[src/rtl/rv32i_wb_pkg.sv]
// Shared types and default sizes for the RV32I write-back arbiter.
// The load-queue entry layout is fixed by the default widths below.
package rv32i_wb_pkg;

   localparam int XLEN_DEF     = 32;
   localparam int AW_DEF       = 5;
   localparam int LQ_DEPTH_DEF = 4;

   // Register x0 is hard-wired to zero and must never be written.
   localparam logic [AW_DEF-1:0] X0 = '0;

   // One buffered load response. live=0 means a younger ALU write to the
   // same register has superseded it; it still occupies a slot until popped.
   typedef struct packed {
      logic [AW_DEF-1:0]   rd;
      logic [XLEN_DEF-1:0] data;
      logic                live;
   } lq_entry_t;

endpackage

[src/rtl/rv32i_wb_lq.sv]
// Circular load queue for the write-back arbiter. Supports one push and one
// pop per cycle plus a broadside kill that clears live on every entry whose
// rd matches kill_rd_i. push_killed_i enqueues an entry already superseded.
module rv32i_wb_lq
   import rv32i_wb_pkg::*;
#(
   parameter int DEPTH = LQ_DEPTH_DEF
) (
   input  logic                        clk,
   input  logic                        rst,
   input  logic                        push_i,
   input  logic [AW_DEF-1:0]           push_rd_i,
   input  logic [XLEN_DEF-1:0]         push_data_i,
   input  logic                        push_killed_i,
   input  logic                        pop_i,
   input  logic                        kill_en_i,
   input  logic [AW_DEF-1:0]           kill_rd_i,
   output lq_entry_t                   head_o,
   output logic                        empty_o,
   output logic                        full_o,
   output logic [$clog2(DEPTH+1)-1:0]  count_o
);

   localparam int PW = $clog2(DEPTH);
   localparam int CW = $clog2(DEPTH+1);

   lq_entry_t         mem_q [DEPTH];
   logic [PW-1:0]     head_q;
   logic [PW-1:0]     tail_q;
   logic [CW-1:0]     count_q;

   // Pointer and occupancy bookkeeping; DEPTH is a power of two so pointers wrap naturally.
   always_ff @(posedge clk or posedge rst) begin
      // NOTE: sequential state uses non-blocking assignments so every register
      // samples the pre-edge values of the others, independent of statement order.
      if (rst) begin
         head_q  <= '0;
         tail_q  <= '0;
         count_q <= '0;
      end else begin
         if (push_i) tail_q <= tail_q + 1'b1;
         if (pop_i)  head_q <= head_q + 1'b1;
         case ({push_i, pop_i})
            2'b10:   count_q <= count_q + 1'b1;
            2'b01:   count_q <= count_q - 1'b1;
            default: count_q <= count_q;
         endcase
      end
   end

   // Entry storage: kill matching entries, then write the pushed entry.
   always_ff @(posedge clk) begin
      // NOTE: storage is deliberately not reset; slots outside head..tail are
      // never observed, and resetting the pointers empties the queue.
      for (int i = 0; i < DEPTH; i++) begin
         if (kill_en_i && (mem_q[i].rd == kill_rd_i)) mem_q[i].live <= 1'b0;
      end
      if (push_i) begin
         mem_q[tail_q] <= '{rd: push_rd_i, data: push_data_i, live: !push_killed_i};
      end
   end

   assign head_o  = mem_q[head_q];
   assign empty_o = (count_q == '0);
   assign full_o  = (count_q == CW'(DEPTH));
   assign count_o = count_q;

endmodule

[src/rtl/rv32i_wb_arbiter.sv]
// Register-file write-port arbiter for the RV32I core. ALU results always
// win; load responses are queued and retired in FIFO order in free cycles.
// An ALU write to rX kills older queued loads to rX, and x0 is never written.
// Optional macro RV32I_WB_BYPASS_EN: a load accepted while the queue is empty
// and the ALU is not writing goes straight to the write port.
module rv32i_wb_arbiter
   import rv32i_wb_pkg::*;
#(
   parameter int XLEN     = XLEN_DEF,
   parameter int AW       = AW_DEF,
   parameter int LQ_DEPTH = LQ_DEPTH_DEF
) (
   input  logic                           clk,
   input  logic                           rst,
   input  logic                           alu_valid,
   input  logic [AW-1:0]                  alu_rd,
   input  logic [XLEN-1:0]                alu_data,
   input  logic                           ld_valid,
   output logic                           ld_ready,
   input  logic [AW-1:0]                  ld_rd,
   input  logic [XLEN-1:0]                ld_data,
   output logic [AW-1:0]                  rd,
   output logic [XLEN-1:0]                din,
   output logic                           wen,
   output logic [$clog2(LQ_DEPTH+1)-1:0]  lq_count,
   output logic                           busy
);

   lq_entry_t       lq_head;
   logic            lq_empty;
   logic            lq_full;
   logic            ld_accept;
   logic            ld_live;
   logic            alu_wr;
   logic            bypass;
   logic            push;
   logic            pop;

   logic            wen_d, wen_q;
   logic [AW-1:0]   rd_d, rd_q;
   logic [XLEN-1:0] din_d, din_q;

   assign ld_ready  = !lq_full && !rst;
   assign ld_accept = ld_valid && ld_ready;
   assign ld_live   = ld_accept && (ld_rd != X0);
   assign alu_wr    = alu_valid && (alu_rd != X0);

`ifdef RV32I_WB_BYPASS_EN
   assign bypass = ld_live && lq_empty && !alu_wr;
`else
   assign bypass = 1'b0;
`endif

   // Loads to x0 and bypassed loads never occupy a slot.
   assign push = ld_live && !bypass;
   // The head retires only in ALU-idle cycles, live or killed.
   assign pop  = !alu_wr && !lq_empty;

   rv32i_wb_lq #(
      .DEPTH (LQ_DEPTH)
   ) u_lq (
      .clk           (clk),
      .rst           (rst),
      .push_i        (push),
      .push_rd_i     (ld_rd),
      .push_data_i   (ld_data),
      .push_killed_i (alu_wr && (alu_rd == ld_rd)),
      .pop_i         (pop),
      .kill_en_i     (alu_wr),
      .kill_rd_i     (alu_rd),
      .head_o        (lq_head),
      .empty_o       (lq_empty),
      .full_o        (lq_full),
      .count_o       (lq_count)
   );

   // Write-port priority: ALU, then live queue head, then bypassed load.
   always_comb begin
      // NOTE: every output of this block gets a default first so no path
      // leaves it unassigned, which would otherwise infer a latch.
      wen_d = 1'b0;
      rd_d  = rd_q;
      din_d = din_q;
      if (alu_wr) begin
         wen_d = 1'b1;
         rd_d  = alu_rd;
         din_d = alu_data;
      end else if (pop && lq_head.live) begin
         wen_d = 1'b1;
         rd_d  = lq_head.rd;
         din_d = lq_head.data;
      end else if (bypass) begin
         wen_d = 1'b1;
         rd_d  = ld_rd;
         din_d = ld_data;
      end
   end

   // Registered write port; rd/din hold their last value while wen is low.
   always_ff @(posedge clk or posedge rst) begin
      if (rst) begin
         wen_q <= 1'b0;
         rd_q  <= '0;
         din_q <= '0;
      end else begin
         wen_q <= wen_d;
         rd_q  <= rd_d;
         din_q <= din_d;
      end
   end

   assign wen  = wen_q;
   assign rd   = rd_q;
   assign din  = din_q;
   assign busy = !lq_empty;

endmodule
[config.mk]
export PLATFORM = asap7
export DESIGN_NAME = rv32i_wb_arbiter
export DESIGN_NICKNAME = d
export VERILOG_FILES = /design/src/rtl/rv32i_wb_pkg.sv /design/src/rtl/rv32i_wb_lq.sv /design/src/rtl/rv32i_wb_arbiter.sv
export SDC_FILE = /design/constraint.sdc
export NUM_CORES = 1
export LEC_CHECK = 0
export BUFFER_PORTS_ARGS = -buffer_cell BUFx3_ASAP7_75t_R
export CELL_PAD_IN_SITES_DETAIL_PLACEMENT = 0
export CELL_PAD_IN_SITES_GLOBAL_PLACEMENT = 1
export CORE_MARGIN = 1.2
export CORE_UTILIZATION = 51
export CORNER = BC
export DETAILED_ROUTE_END_ITERATION = 10
export GPL_ROUTABILITY_DRIVEN = 0
export HOLD_SLACK_MARGIN = 6.0
export MAX_ROUTING_LAYER = M5
export PLACE_DENSITY_LB_ADDON = 0.3
export SYNTH_ARGS = -nofsm -noshare
export SYNTH_HDL_FRONTEND = slang
export SYNTH_SLANG_ARGS = --single-unit
[constraint.sdc]
# times in ps, capacitances in fF
create_clock -name clk -period 1030 [get_ports clk]
set_input_delay 309 -clock clk [delete_from_list [all_inputs] [get_ports clk]]
set_output_delay 309 -clock clk [all_outputs]
set_load 2 [all_outputs]
==> results of run 1 <==
critical path, cell delays in order:
cell and delay (ps):
BUFx3 10, INVx1 5, BUFx3 38, OA21x2 26, BUFx3 14
how the worst max path moves through the flow:
stage,cells after the start,endpoint,from
floorplan,2,ld_ready,rst
global route,5,ld_ready,rst
detailed placement,5,ld_ready,rst
global placement,5,ld_ready,rst
CTS,5,ld_ready,rst
finish,5,ld_ready,rst
state kept, by name, indices dropped and copies added (netlist names):
signal / flops
din: 32
rd: 5
u_lq.count_o: 3
u_lq.head_q: 2
u_lq.mem_q: 152
u_lq.tail_q: 2
wen: 1
placed cells by master, fill, tap and decap left out, drive strengths merged, types with 25 or more instances in the layout:
master and count:
DFFHQN 152, BUF 147, INV 129, AO21 126, NAND2 116, OA21 106, NOR2 79, OA211 73
OR3 65, DFFASRHQN 45, TIEHI 45, AND3 38, XOR2 25
final cells by class:
cell class / count / area [um^2] / area share, %
multi-input combinational: 673 / 66.7 / 42.6
sequential: 197 / 61.4 / 39.2
timing repair buffer: 127 / 11.4 / 7.28
inverter: 121 / 5.29 / 3.38
clock buffer: 20 / 4.32 / 2.75
tap: 120 / 3.50 / 2.23
clock inverter: 12 / 2.10 / 1.34
tie: 45 / 1.97 / 1.26
per-stage QoR:
| stage | instances | total power, mW | setup WS, ps | util [%] |
|---|---|---|---|---|
| final | 1315 | 1.69 | 313 | 58.5 |
| after global routing | 1315 | 1.74 | 305 | 58.5 |
| after CTS | 1314 | 1.69 | 307 | 58.4 |
| after detailed placement | 1282 | 1.45 | 307 | 56.0 |
| after global placement | 1282 | 1.44 | 308 | 56.0 |
| after floorplan | 1123 | 1.34 | 278 | - |
kinds of logic after synthesis:
| logic type | after synthesis | synth area share (%) |
|---|---|---|
| XOR/XNOR | 31 | 3.55 |
| AND/OR/NAND/NOR | 321 | 20.5 |
| buffers and inverters | 208 | 8.93 |
| flip-flops | 197 | 43.6 |
| other | 1 | 0.0311 |
| AO/OA/AOI/OAI | 321 | 23.4 |
layer usage:
layer / vias to the layer above / part of all wire, % / wire length (um) / track usage [%]
M6: 0 / 0 / 0 / -
M2: 5269 / 46 / 1280 / 25.5
M4: 67 / 9.2 / 259 / 2.00
M5: 0 / 2.7 / 76 / 2.49
M7: - / 0 / 0 / -
M1: 3735 / - / - / -
M3: 526 / 42 / 1190 / 16.1
power groups by stage:
stage | clock [mW] | combinational (mW) | sequential [mW]
finish | 0.249 | 0.790 | 0.651
CTS | 0.250 | 0.789 | 0.652
global route | 0.258 | 0.825 | 0.660
detailed placement | 0 | 0.786 | 0.661
floorplan | 0 | 0.690 | 0.653
global placement | 0 | 0.782 | 0.661
==> reports/qor.yml, run 1 <==
outcome:
  status: "finished clean"
setup_path:
  end_kind: "primary output"
  arrival_ps: 408
  cp_data_required_time_ps: 721
  worstRegToRegCells: 3
  worstSetupPathType: "in -> out"
  r2r-end: "u_lq.mem_q[3][0]$_SDFFCE_PN0P_"
  cp_max_fo: 47
  r2r-start: "u_lq.tail_q[1]$_DFFE_PP0P_"
  start_kind: "primary input"
  r2r_setup_slack_ps: 652
global_routing:
  grt_pass1_vias: 8293
  grt_max_degree: 145
  grt_usage_pct: 12.2
  overflow: 0
  grt_pass1_wl_um: 4390
cells_and_area:
  antennaDiodeCount: 0
  drive_gt1_share_pct: 33.6
  fillerInstances: 1468
  syn2layout_area_growth_pct: 11.3
  num-nets-final: 1260
  design_area_um2: 157
clock_network:
  postCtsSetupBuffers: 0
  clock_latency_ps: 65
  tritoncts: "built"
  cts_hold_buf: 0
  clock-root-buffer: "BUFx4"
  cts_inserted_buffers: 17
  ctsResizeCount: 0
  h-tree-depth: 4
  clockBufferDepth: 2
  clkSlewWorstSetupHoldPaths_ps: 16
  cts_num_sinks: 197
synth:
  yosysMostFrequentCell: "DFFHQNx1"
  yosysTopAreaCellShare_pct: 31.5
  async_flop_share_pct: 22.8
  synth_largest_area_cell: "DFFHQNx1"
  synth_ff_type: "DFFHQNx1"
  yosys-top-cells-count: "152 x DFFHQNx1, 121 x INVx1, 116 x NAND2x1, 106 x AO21x1, 106 x OA21x2"
  synthCells: 1079
  ys_warn_count: 1
  syn_avg_cell_area_um2: 0.130
  ys_ff_latch: 197
  synthTopCellsByArea: "DFFHQNx1 31%, DFFASRHQNx1 12%, OA21x2 7.7%"
  yosysSeqAreaShare_pct: 43.6
  synth_area_um2: 141
  synth.distinct_cells: 39
pwr:
  p_per_area_mw_per_mm2: 10800
  p_sw_mw: 0.569
  comb_power_share_pct: 46.7
  swShare_pct: 33.7
  p_int_mw: 1.12
  power_leakage_nw: 91.9
  ir_drop_v: 0.00539
  pwr-share-clk_pct: 14.7
  p_seq_share_pct: 38.5
placement:
  place_area_um2: 150
  hpwl_um: 1750
  portBuffers: 120
detailed_routing:
  via_count: 9597
  ant_nets: 0
  wl_per_cell_um: 2.13
  drt-total-wl_um: 2810
  first_iter_violations: 288
  drt_pass1_iterations: 4
  drc: 0
  viasPerCell: 7.30
floorplan:
  coreArea_um2: 268
  dieArea_um2: 361
  die_w_um: 19.0
  io_pins: 121
  die_h_um: 19.0
  rows: 60
  initial_core_util_pct: 52.6
min_path:
  whs_endpoint: "u_lq.mem_q[0][33]$_DFFE_PP_"
  hold_path_class: "reg -> reg"
  min_path_cells: 1
  worstHoldStart: "u_lq.mem_q[0][33]$_DFFE_PP_"
timing:
  setup_violations: 0
  fin_skew_ps: 5.57
  fin_crit_sh_pct: 69.6
  whs_ps: 40.5
  hold_violations: 0
  slew_headroom_pct: 14.7
  final.setup.tns_ps: 0
  fin_crit_ps: 717
  rsz0062_at_grt: "no"
  fmax_mhz: 1390
  worst_slew_pin_slew_ps: 273
  slew_viol_final: 0
flow_run:
  maxCapViolations: 0
No activity file was read; power rests on OpenSTA's default activity.
==> inputs of run 2 (changes only) <==
--- a/config.mk
+++ b/config.mk
@@ -9,7 +9,7 @@
 export CELL_PAD_IN_SITES_DETAIL_PLACEMENT = 0
 export CELL_PAD_IN_SITES_GLOBAL_PLACEMENT = 1
 export CORE_MARGIN = 1.2
-export CORE_UTILIZATION = 51
+export CORE_UTILIZATION = 47
 export CORNER = BC
 export DETAILED_ROUTE_END_ITERATION = 10
 export GPL_ROUTABILITY_DRIVEN = 0
==> constraint.sdc (replaced) <==
# times in ps, capacitances in fF
create_clock -name clk -period 685 [get_ports clk]
set_input_delay 205.5 -clock clk [delete_from_list [all_inputs] [get_ports clk]]
set_output_delay 205.5 -clock clk [all_outputs]
set_load 2 [all_outputs]
==> run 2 against run 1 <==
  * First-iteration DRC count decreased by 14%
  * Register-to-register slack worse by 380 ps
  * Clock-buffer cell count is 1 lower
  * Wire length up 3.0%
  * Setup slack worse by 140 ps
  * Sequential power increased by 53%
  * Critical path type unchanged
  * Via count down 1.0%
  * Highest routed layer unchanged
  * Largest cell class unchanged
==> reports/qor.yml, run 2 (synthesized netlist as in run 1, its figures left out) <==
outcome:
  status: "finished clean"
floorplan:
  coreArea_um2: 293  # +9.5%
  rows: 63  # +5.0%
  io_pins: 121  # unchanged
  dieArea_um2: 388  # +7.4%
  initial_core_util_pct: 48.0  # -4.5 points
  die_w_um: 19.7  # +3.6%
  die_h_um: 19.7  # +3.6%
clock_network:
  cts_inserted_buffers: 17  # unchanged
  cts_hold_buf: 0  # unchanged
  tritoncts: "built"
  clock_latency_ps: 65  # about the same
  h-tree-depth: 4  # unchanged
  clkSlewWorstSetupHoldPaths_ps: 14  # -2 ps
  ctsResizeCount: 0  # unchanged
  cts_num_sinks: 197  # unchanged
  clock-root-buffer: "BUFx4"
  clockBufferDepth: 2  # unchanged
  postCtsSetupBuffers: 0  # unchanged
cells_and_area:
  num-nets-final: 1261  # +0.079%
  syn2layout_area_growth_pct: 11.9
  instances_no_fill: 1322  # +0.53%
  antennaDiodeCount: 0  # unchanged
  drive_gt1_share_pct: 33.7  # +0.055 points
  mostFrequentLayoutCells: "152 x DFFHQNx1, 124 x BUFx3, 121 x INVx1, 116 x NAND2x1"
  final_common_cell: "DFFHQNx1"
  fillerInstances: 1558  # +6.1%
  fin_util_pct: 53.8  # -4.8 points
  max_flop_register: "u_lq.mem_q"
  largest_reg_flops: 152  # unchanged
setup_path:
  critical_path_depth: 4  # -1
  cp_data_required_time_ps: 480  # -241 ps
  r2r-start: "u_lq.head_q[0]$_DFFE_PP0P_"
  crit_slowest_cell: "INVx1"
  arrival_ps: 309  # -99 ps
  crit_start: "rst"
  cp_max_fo: 20  # -57%
  start_kind: "primary input"
  critPathMaxStageDelay_ps: 50  # +12 ps
  worstSetupPathType: "in -> out"
  endpoint: "ld_ready"
  crit_buf_inv: 3  # -1
  path_common_cell: "BUFx3"
  r2r-end: "din[15]$_DFFE_PP0P_"
  end_kind: "primary output"
  cp_cell_sequence: "BUFx3, INVx1, OA21x2, BUFx3"
  r2r_setup_slack_ps: 268  # -383 ps
  critical_path.top_delay_family: "buffers and inverters"
  worstRegToRegCells: 5  # +2
detailed_routing:
  drt-total-wl_um: 2890  # +3.0%
  drc: 0  # unchanged
  ant_nets: 0  # unchanged
  wl_per_cell_um: 2.19  # +2.4%
  first_iter_violations: 248  # -14%
  drt_pass1_iterations: 4  # unchanged
  viasPerCell: 7.19  # -1.5%
  via_count: 9501  # -1.0%
timing:
  worst_slew_pin_slew_ps: 230  # -43.5 ps
  slew_headroom_pct: 28.3  # +14 points
  fin_crit_ps: 515
  rsz0062_at_grt: "no"
  fin_skew_ps: 4.49  # -1.08 ps
  fmax_mhz: 1940
  slew_viol_final: 0  # unchanged
  final.setup.tns_ps: 0  # unchanged
  setup_violations: 0  # unchanged
  hold_violations: 0  # unchanged
  fin_crit_sh_pct: 75.1
global_routing:
  overflow: 0  # unchanged
  grt_pass1_wl_um: 4450  # +1.5%
  grt_pass1_vias: 8390  # +1.2%
  grt_usage_pct: 11.7  # -0.49 points
  grt_max_degree: 146  # +0.69%
flow_run:
  maxCapViolations: 0  # unchanged
placement:
  hpwl_um: 1860  # +6.3%
  portBuffers: 120  # unchanged
  dp_cells: 1289  # +0.55%
pwr:
  power.total_mw: 2.54  # +50%
  p_per_area_mw_per_mm2: 16100  # +49%
  swShare_pct: 34.2  # +0.52 points
  p_int_mw: 1.67  # +49%
  pwr-share-clk_pct: 14.4  # -0.3 points
  p_seq_share_pct: 39.2  # +0.7 points
  power_leakage_nw: 92.1  # +0.21%
  p_sw_mw: 0.868  # +53%
  ir_drop_v: 0.00466  # -13%
  comb_power_share_pct: 46.4  # -0.3 points
min_path:
  hold_path_class: "reg -> reg"
## run 2: power by group through the flow
stage	clock, mW	sequential, mW	combinational, mW
global placement	0	1.01	1.17
floorplan	0	0.982	1.04
CTS	0.369	0.996	1.18
finish	0.365	0.995	1.18
global route	0.381	1.01	1.23
detailed placement	0	1.01	1.17
## run 2: per-stage QoR
step	worst slack [ps]	area (um^2)	hold slack (ps)
after floorplan	140	143	38.6
after global placement	171	150	40.5
after detailed placement	169	150	40.9
after CTS	170	157	41.1
after global routing	164	158	42.5
final	170	158	40.7
## run 2: area by class of cell
class / count / area [um^2] / area share [%]
Sequential cell: 197 / 61.4 / 39.0
Clock inverter: 13 / 2.99 / 1.90
Tap cell: 126 / 3.67 / 2.33
Tie cell: 45 / 1.97 / 1.25
Inverter: 121 / 5.29 / 3.36
Multi-Input combinational cell: 673 / 66.7 / 42.4
Timing Repair Buffer: 128 / 11.6 / 7.37
Clock buffer: 19 / 3.88 / 2.46
## run 2: layer usage
metal / wire length (um) / track usage (%) / share of wire (%)
M2: 1320 / 23.9 / 46
M3: 1240 / 16.0 / 43
M4: 253 / 2.28 / 8.8
M5: 76 / 2.08 / 2.6
M6: 0 / - / 0
M7: 0 / - / 0
## run 2: worst reg2reg max path, stage delays in order, from the launching register on
cell	delay, ps
DFFASRHQNx1	132
INVx1	140
OA211x2	80
OR3x1	26
OA21x2	17
OA21x2	17
## run 2: how the worst min path moves through the flow
stage                                        endpoint  slack (ps)                        start  cells after the start
after floorplan           u_lq.mem_q[0][33]$_DFFE_PP_          39  u_lq.mem_q[0][33]$_DFFE_PP_                      1
after global placement    u_lq.mem_q[0][33]$_DFFE_PP_          41  u_lq.mem_q[0][33]$_DFFE_PP_                      1
after detailed placement  u_lq.mem_q[0][33]$_DFFE_PP_          41  u_lq.mem_q[0][33]$_DFFE_PP_                      1
after CTS                 u_lq.mem_q[0][33]$_DFFE_PP_          41  u_lq.mem_q[0][33]$_DFFE_PP_                      1
after global routing      u_lq.mem_q[0][33]$_DFFE_PP_          43  u_lq.mem_q[0][33]$_DFFE_PP_                      1
final                     u_lq.mem_q[0][33]$_DFFE_PP_          41  u_lq.mem_q[0][33]$_DFFE_PP_                      1
==> inputs of run 3 (changes only) <==
==> constraint.sdc (replaced) <==
# times in ps, capacitances in fF
create_clock -name clk -period 505 [get_ports clk]
set_input_delay 151.5 -clock clk [delete_from_list [all_inputs] [get_ports clk]]
set_output_delay 151.5 -clock clk [all_outputs]
set_load 2 [all_outputs]
==> run 3 against run 2 <==
  * Global-route usage hardly changed
  * Total power is 37% higher
  * Critical path depth stayed put
  * Die area stayed put
  * Final area is 0.39% higher
  * Critical endpoint unchanged
  * First-iteration DRC count is 11% lower
  * Clock power is 49% higher
  * Largest cell class unchanged
  * Combinational power is 36% higher
  * Wire length is 0.28% higher
  * Clock skew is 0.27 ps higher
  * Via count is 0.61% higher
==> reports/qor.yml, run 3 (synthesized netlist as in run 1, its figures left out) <==
timing:
  fmax_mhz: 2800
  final.setup.tns_ps: 0  # unchanged
  setup_ws_ps: 148  # -22.5 ps
  slew_headroom_pct: 37.0  # +8.7 points
  fin_skew_ps: 4.76  # +0.266 ps
  rsz0062_at_grt: "no"
  fin_crit_sh_pct: 70.7
  setup_violations: 0  # unchanged
  slew_viol_final: 0  # unchanged
  whs_ps: 41.4  # +0.684 ps
  worst_slew_pin_slew_ps: 202  # -27.9 ps
  hold_violations: 0  # unchanged
  fin_crit_ps: 357
setup_path:
  cp_max_fo: 4  # -80%
  start_kind: "primary input"
  end_kind: "primary output"
  worstSetupPathType: "in -> out"
  r2r_setup_slack_ps: 148  # -120 ps
  endpoint: "ld_ready"
  arrival_ps: 206  # -103 ps
  r2r-end: "din[31]$_DFFE_PP0P_"
  r2r-start: "u_lq.head_q[0]$_DFFE_PP0P_"
  cp_data_required_time_ps: 354  # -126 ps
  crit_start: "rst"
  worstRegToRegCells: 5  # unchanged
clock_network:
  ctsResizeCount: 0  # unchanged
  cts_hold_buf: 0  # unchanged
  postCtsSetupBuffers: 0  # unchanged
  clockBufferDepth: 2  # unchanged
  h-tree-depth: 4  # unchanged
  cts_num_sinks: 197  # unchanged
  clkSlewWorstSetupHoldPaths_ps: 14  # about the same
  tritoncts: "built"
  clock_latency_ps: 64  # about the same
  cts_inserted_buffers: 17  # unchanged
  clock-root-buffer: "BUFx4"
detailed_routing:
  drt-total-wl_um: 2900  # +0.28%
  ant_nets: 0  # unchanged
  wl_m4_um: 267  # +5.5%
  m3_length_um: 1220  # -1.9%
  drt_pass1_iterations: 4  # unchanged
  viasPerCell: 7.19  # about the same
  first_iter_violations: 220  # -11%
  via_count: 9559  # +0.61%
  wl_per_cell_um: 2.18  # -0.25%
  m2_length_um: 1330  # +0.91%
  drc: 0  # unchanged
floorplan:
  die_h_um: 19.7  # unchanged
  io_pins: 121  # unchanged
  die_w_um: 19.7  # unchanged
  coreArea_um2: 293  # unchanged
  rows: 63  # unchanged
  dieArea_um2: 388  # unchanged
  initial_core_util_pct: 48.0  # unchanged
global_routing:
  overflow: 0  # unchanged
  grt_max_degree: 92  # -37%
  grt_pass1_vias: 8325  # -0.77%
  grt_pass1_wl_um: 4460  # +0.25%
  grt_usage_pct: 11.8  # +0.044 points
placement:
  place_ws_ps: 112  # -56.8 ps
  hpwl_um: 1880  # +1.5%
  dp_cells: 1297  # +0.62%
  portBuffers: 120  # unchanged
pwr:
  swShare_pct: 33.7  # -0.45 points
  power.total_mw: 3.49  # +37%
  p_int_mw: 2.31  # +38%
  pwr-share-clk_pct: 15.6  # +1.2 points
  power_leakage_nw: 93.1  # +1.2%
  p_seq_share_pct: 38.5  # -0.7 points
  p_sw_mw: 1.18  # +36%
  ir_drop_v: 0.00576  # +24%
  comb_power_share_pct: 46.0  # -0.4 points
  p_per_area_mw_per_mm2: 22100  # +37%
cells_and_area:
  instances_no_fill: 1329  # +0.53%
  mostFrequentLayoutCells: "152 x DFFHQNx1, 132 x BUFx3, 121 x INVx1, 116 x NAND2x1"
  max_flop_register: "u_lq.mem_q"
  final_common_cell: "DFFHQNx1"
  num-nets-final: 1268  # +0.56%
  largest_reg_flops: 152  # unchanged
  drive_gt1_share_pct: 34.1  # +0.39 points
  syn2layout_area_growth_pct: 12.4
  antennaDiodeCount: 0  # unchanged
outcome:
  status: "finished clean"
min_path:
  hold_path_class: "reg -> reg"
flow_run:
  maxCapViolations: 0  # unchanged
[run 3: metrics by stage]
step	util (%)	instance area, um^2
floorplan	-	143
global placement	51.6	151
detailed placement	51.6	151
CTS	54.0	158
global route	54.0	158
finish	54.0	158
[run 3: layer usage]
layer,track usage (%),up-vias,share of wire [%]
M5,2.29,0,2.8
M6,-,0,0
M7,-,-,0
M4,2.34,70,9.2
M2,24.1,5289,46
M3,15.7,450,42
M1,-,3750,-
[run 3: cell type report]
| cell class | instances | area (um^2) |
|---|---|---|
| Tap cell | 126 | 3.67 |
| Multi-Input combinational cell | 673 | 66.7 |
| Inverter | 121 | 5.29 |
| Timing Repair Buffer | 135 | 12.0 |
| Clock buffer | 20 | 4.68 |
| Tie cell | 45 | 1.97 |
| Clock inverter | 12 | 2.42 |
| Sequential cell | 197 | 61.4 |
| Fill cell | 1592 | 135 |
[run 3: worst max-delay path: stages]
cell and delay, ps:
BUFx3 10, INVx1 12, OA21x2 18, BUFx3 13
[run 3: power by group through the flow]
stage | combinational, mW | clock (mW) | sequential, mW
finish | 1.60 | 0.543 | 1.34
global route | 1.68 | 0.565 | 1.36
CTS | 1.60 | 0.547 | 1.34
detailed placement | 1.59 | 0 | 1.36
global placement | 1.58 | 0 | 1.36
floorplan | 1.41 | 0 | 1.33
[run 3: worst min-delay path by stage]
stage	startpoint	endpoint	slack (ps)	cells after the start
global route	u_lq.mem_q[0][33]$_DFFE_PP_	u_lq.mem_q[0][33]$_DFFE_PP_	42	1
global placement	u_lq.mem_q[0][33]$_DFFE_PP_	u_lq.mem_q[0][33]$_DFFE_PP_	40	1
detailed placement	u_lq.mem_q[0][33]$_DFFE_PP_	u_lq.mem_q[0][33]$_DFFE_PP_	41	1
floorplan	u_lq.mem_q[0][33]$_DFFE_PP_	u_lq.mem_q[0][33]$_DFFE_PP_	39	1
CTS	u_lq.mem_q[0][33]$_DFFE_PP_	u_lq.mem_q[0][33]$_DFFE_PP_	41	1
finish	u_lq.mem_q[0][33]$_DFFE_PP_	u_lq.mem_q[0][33]$_DFFE_PP_	41	1
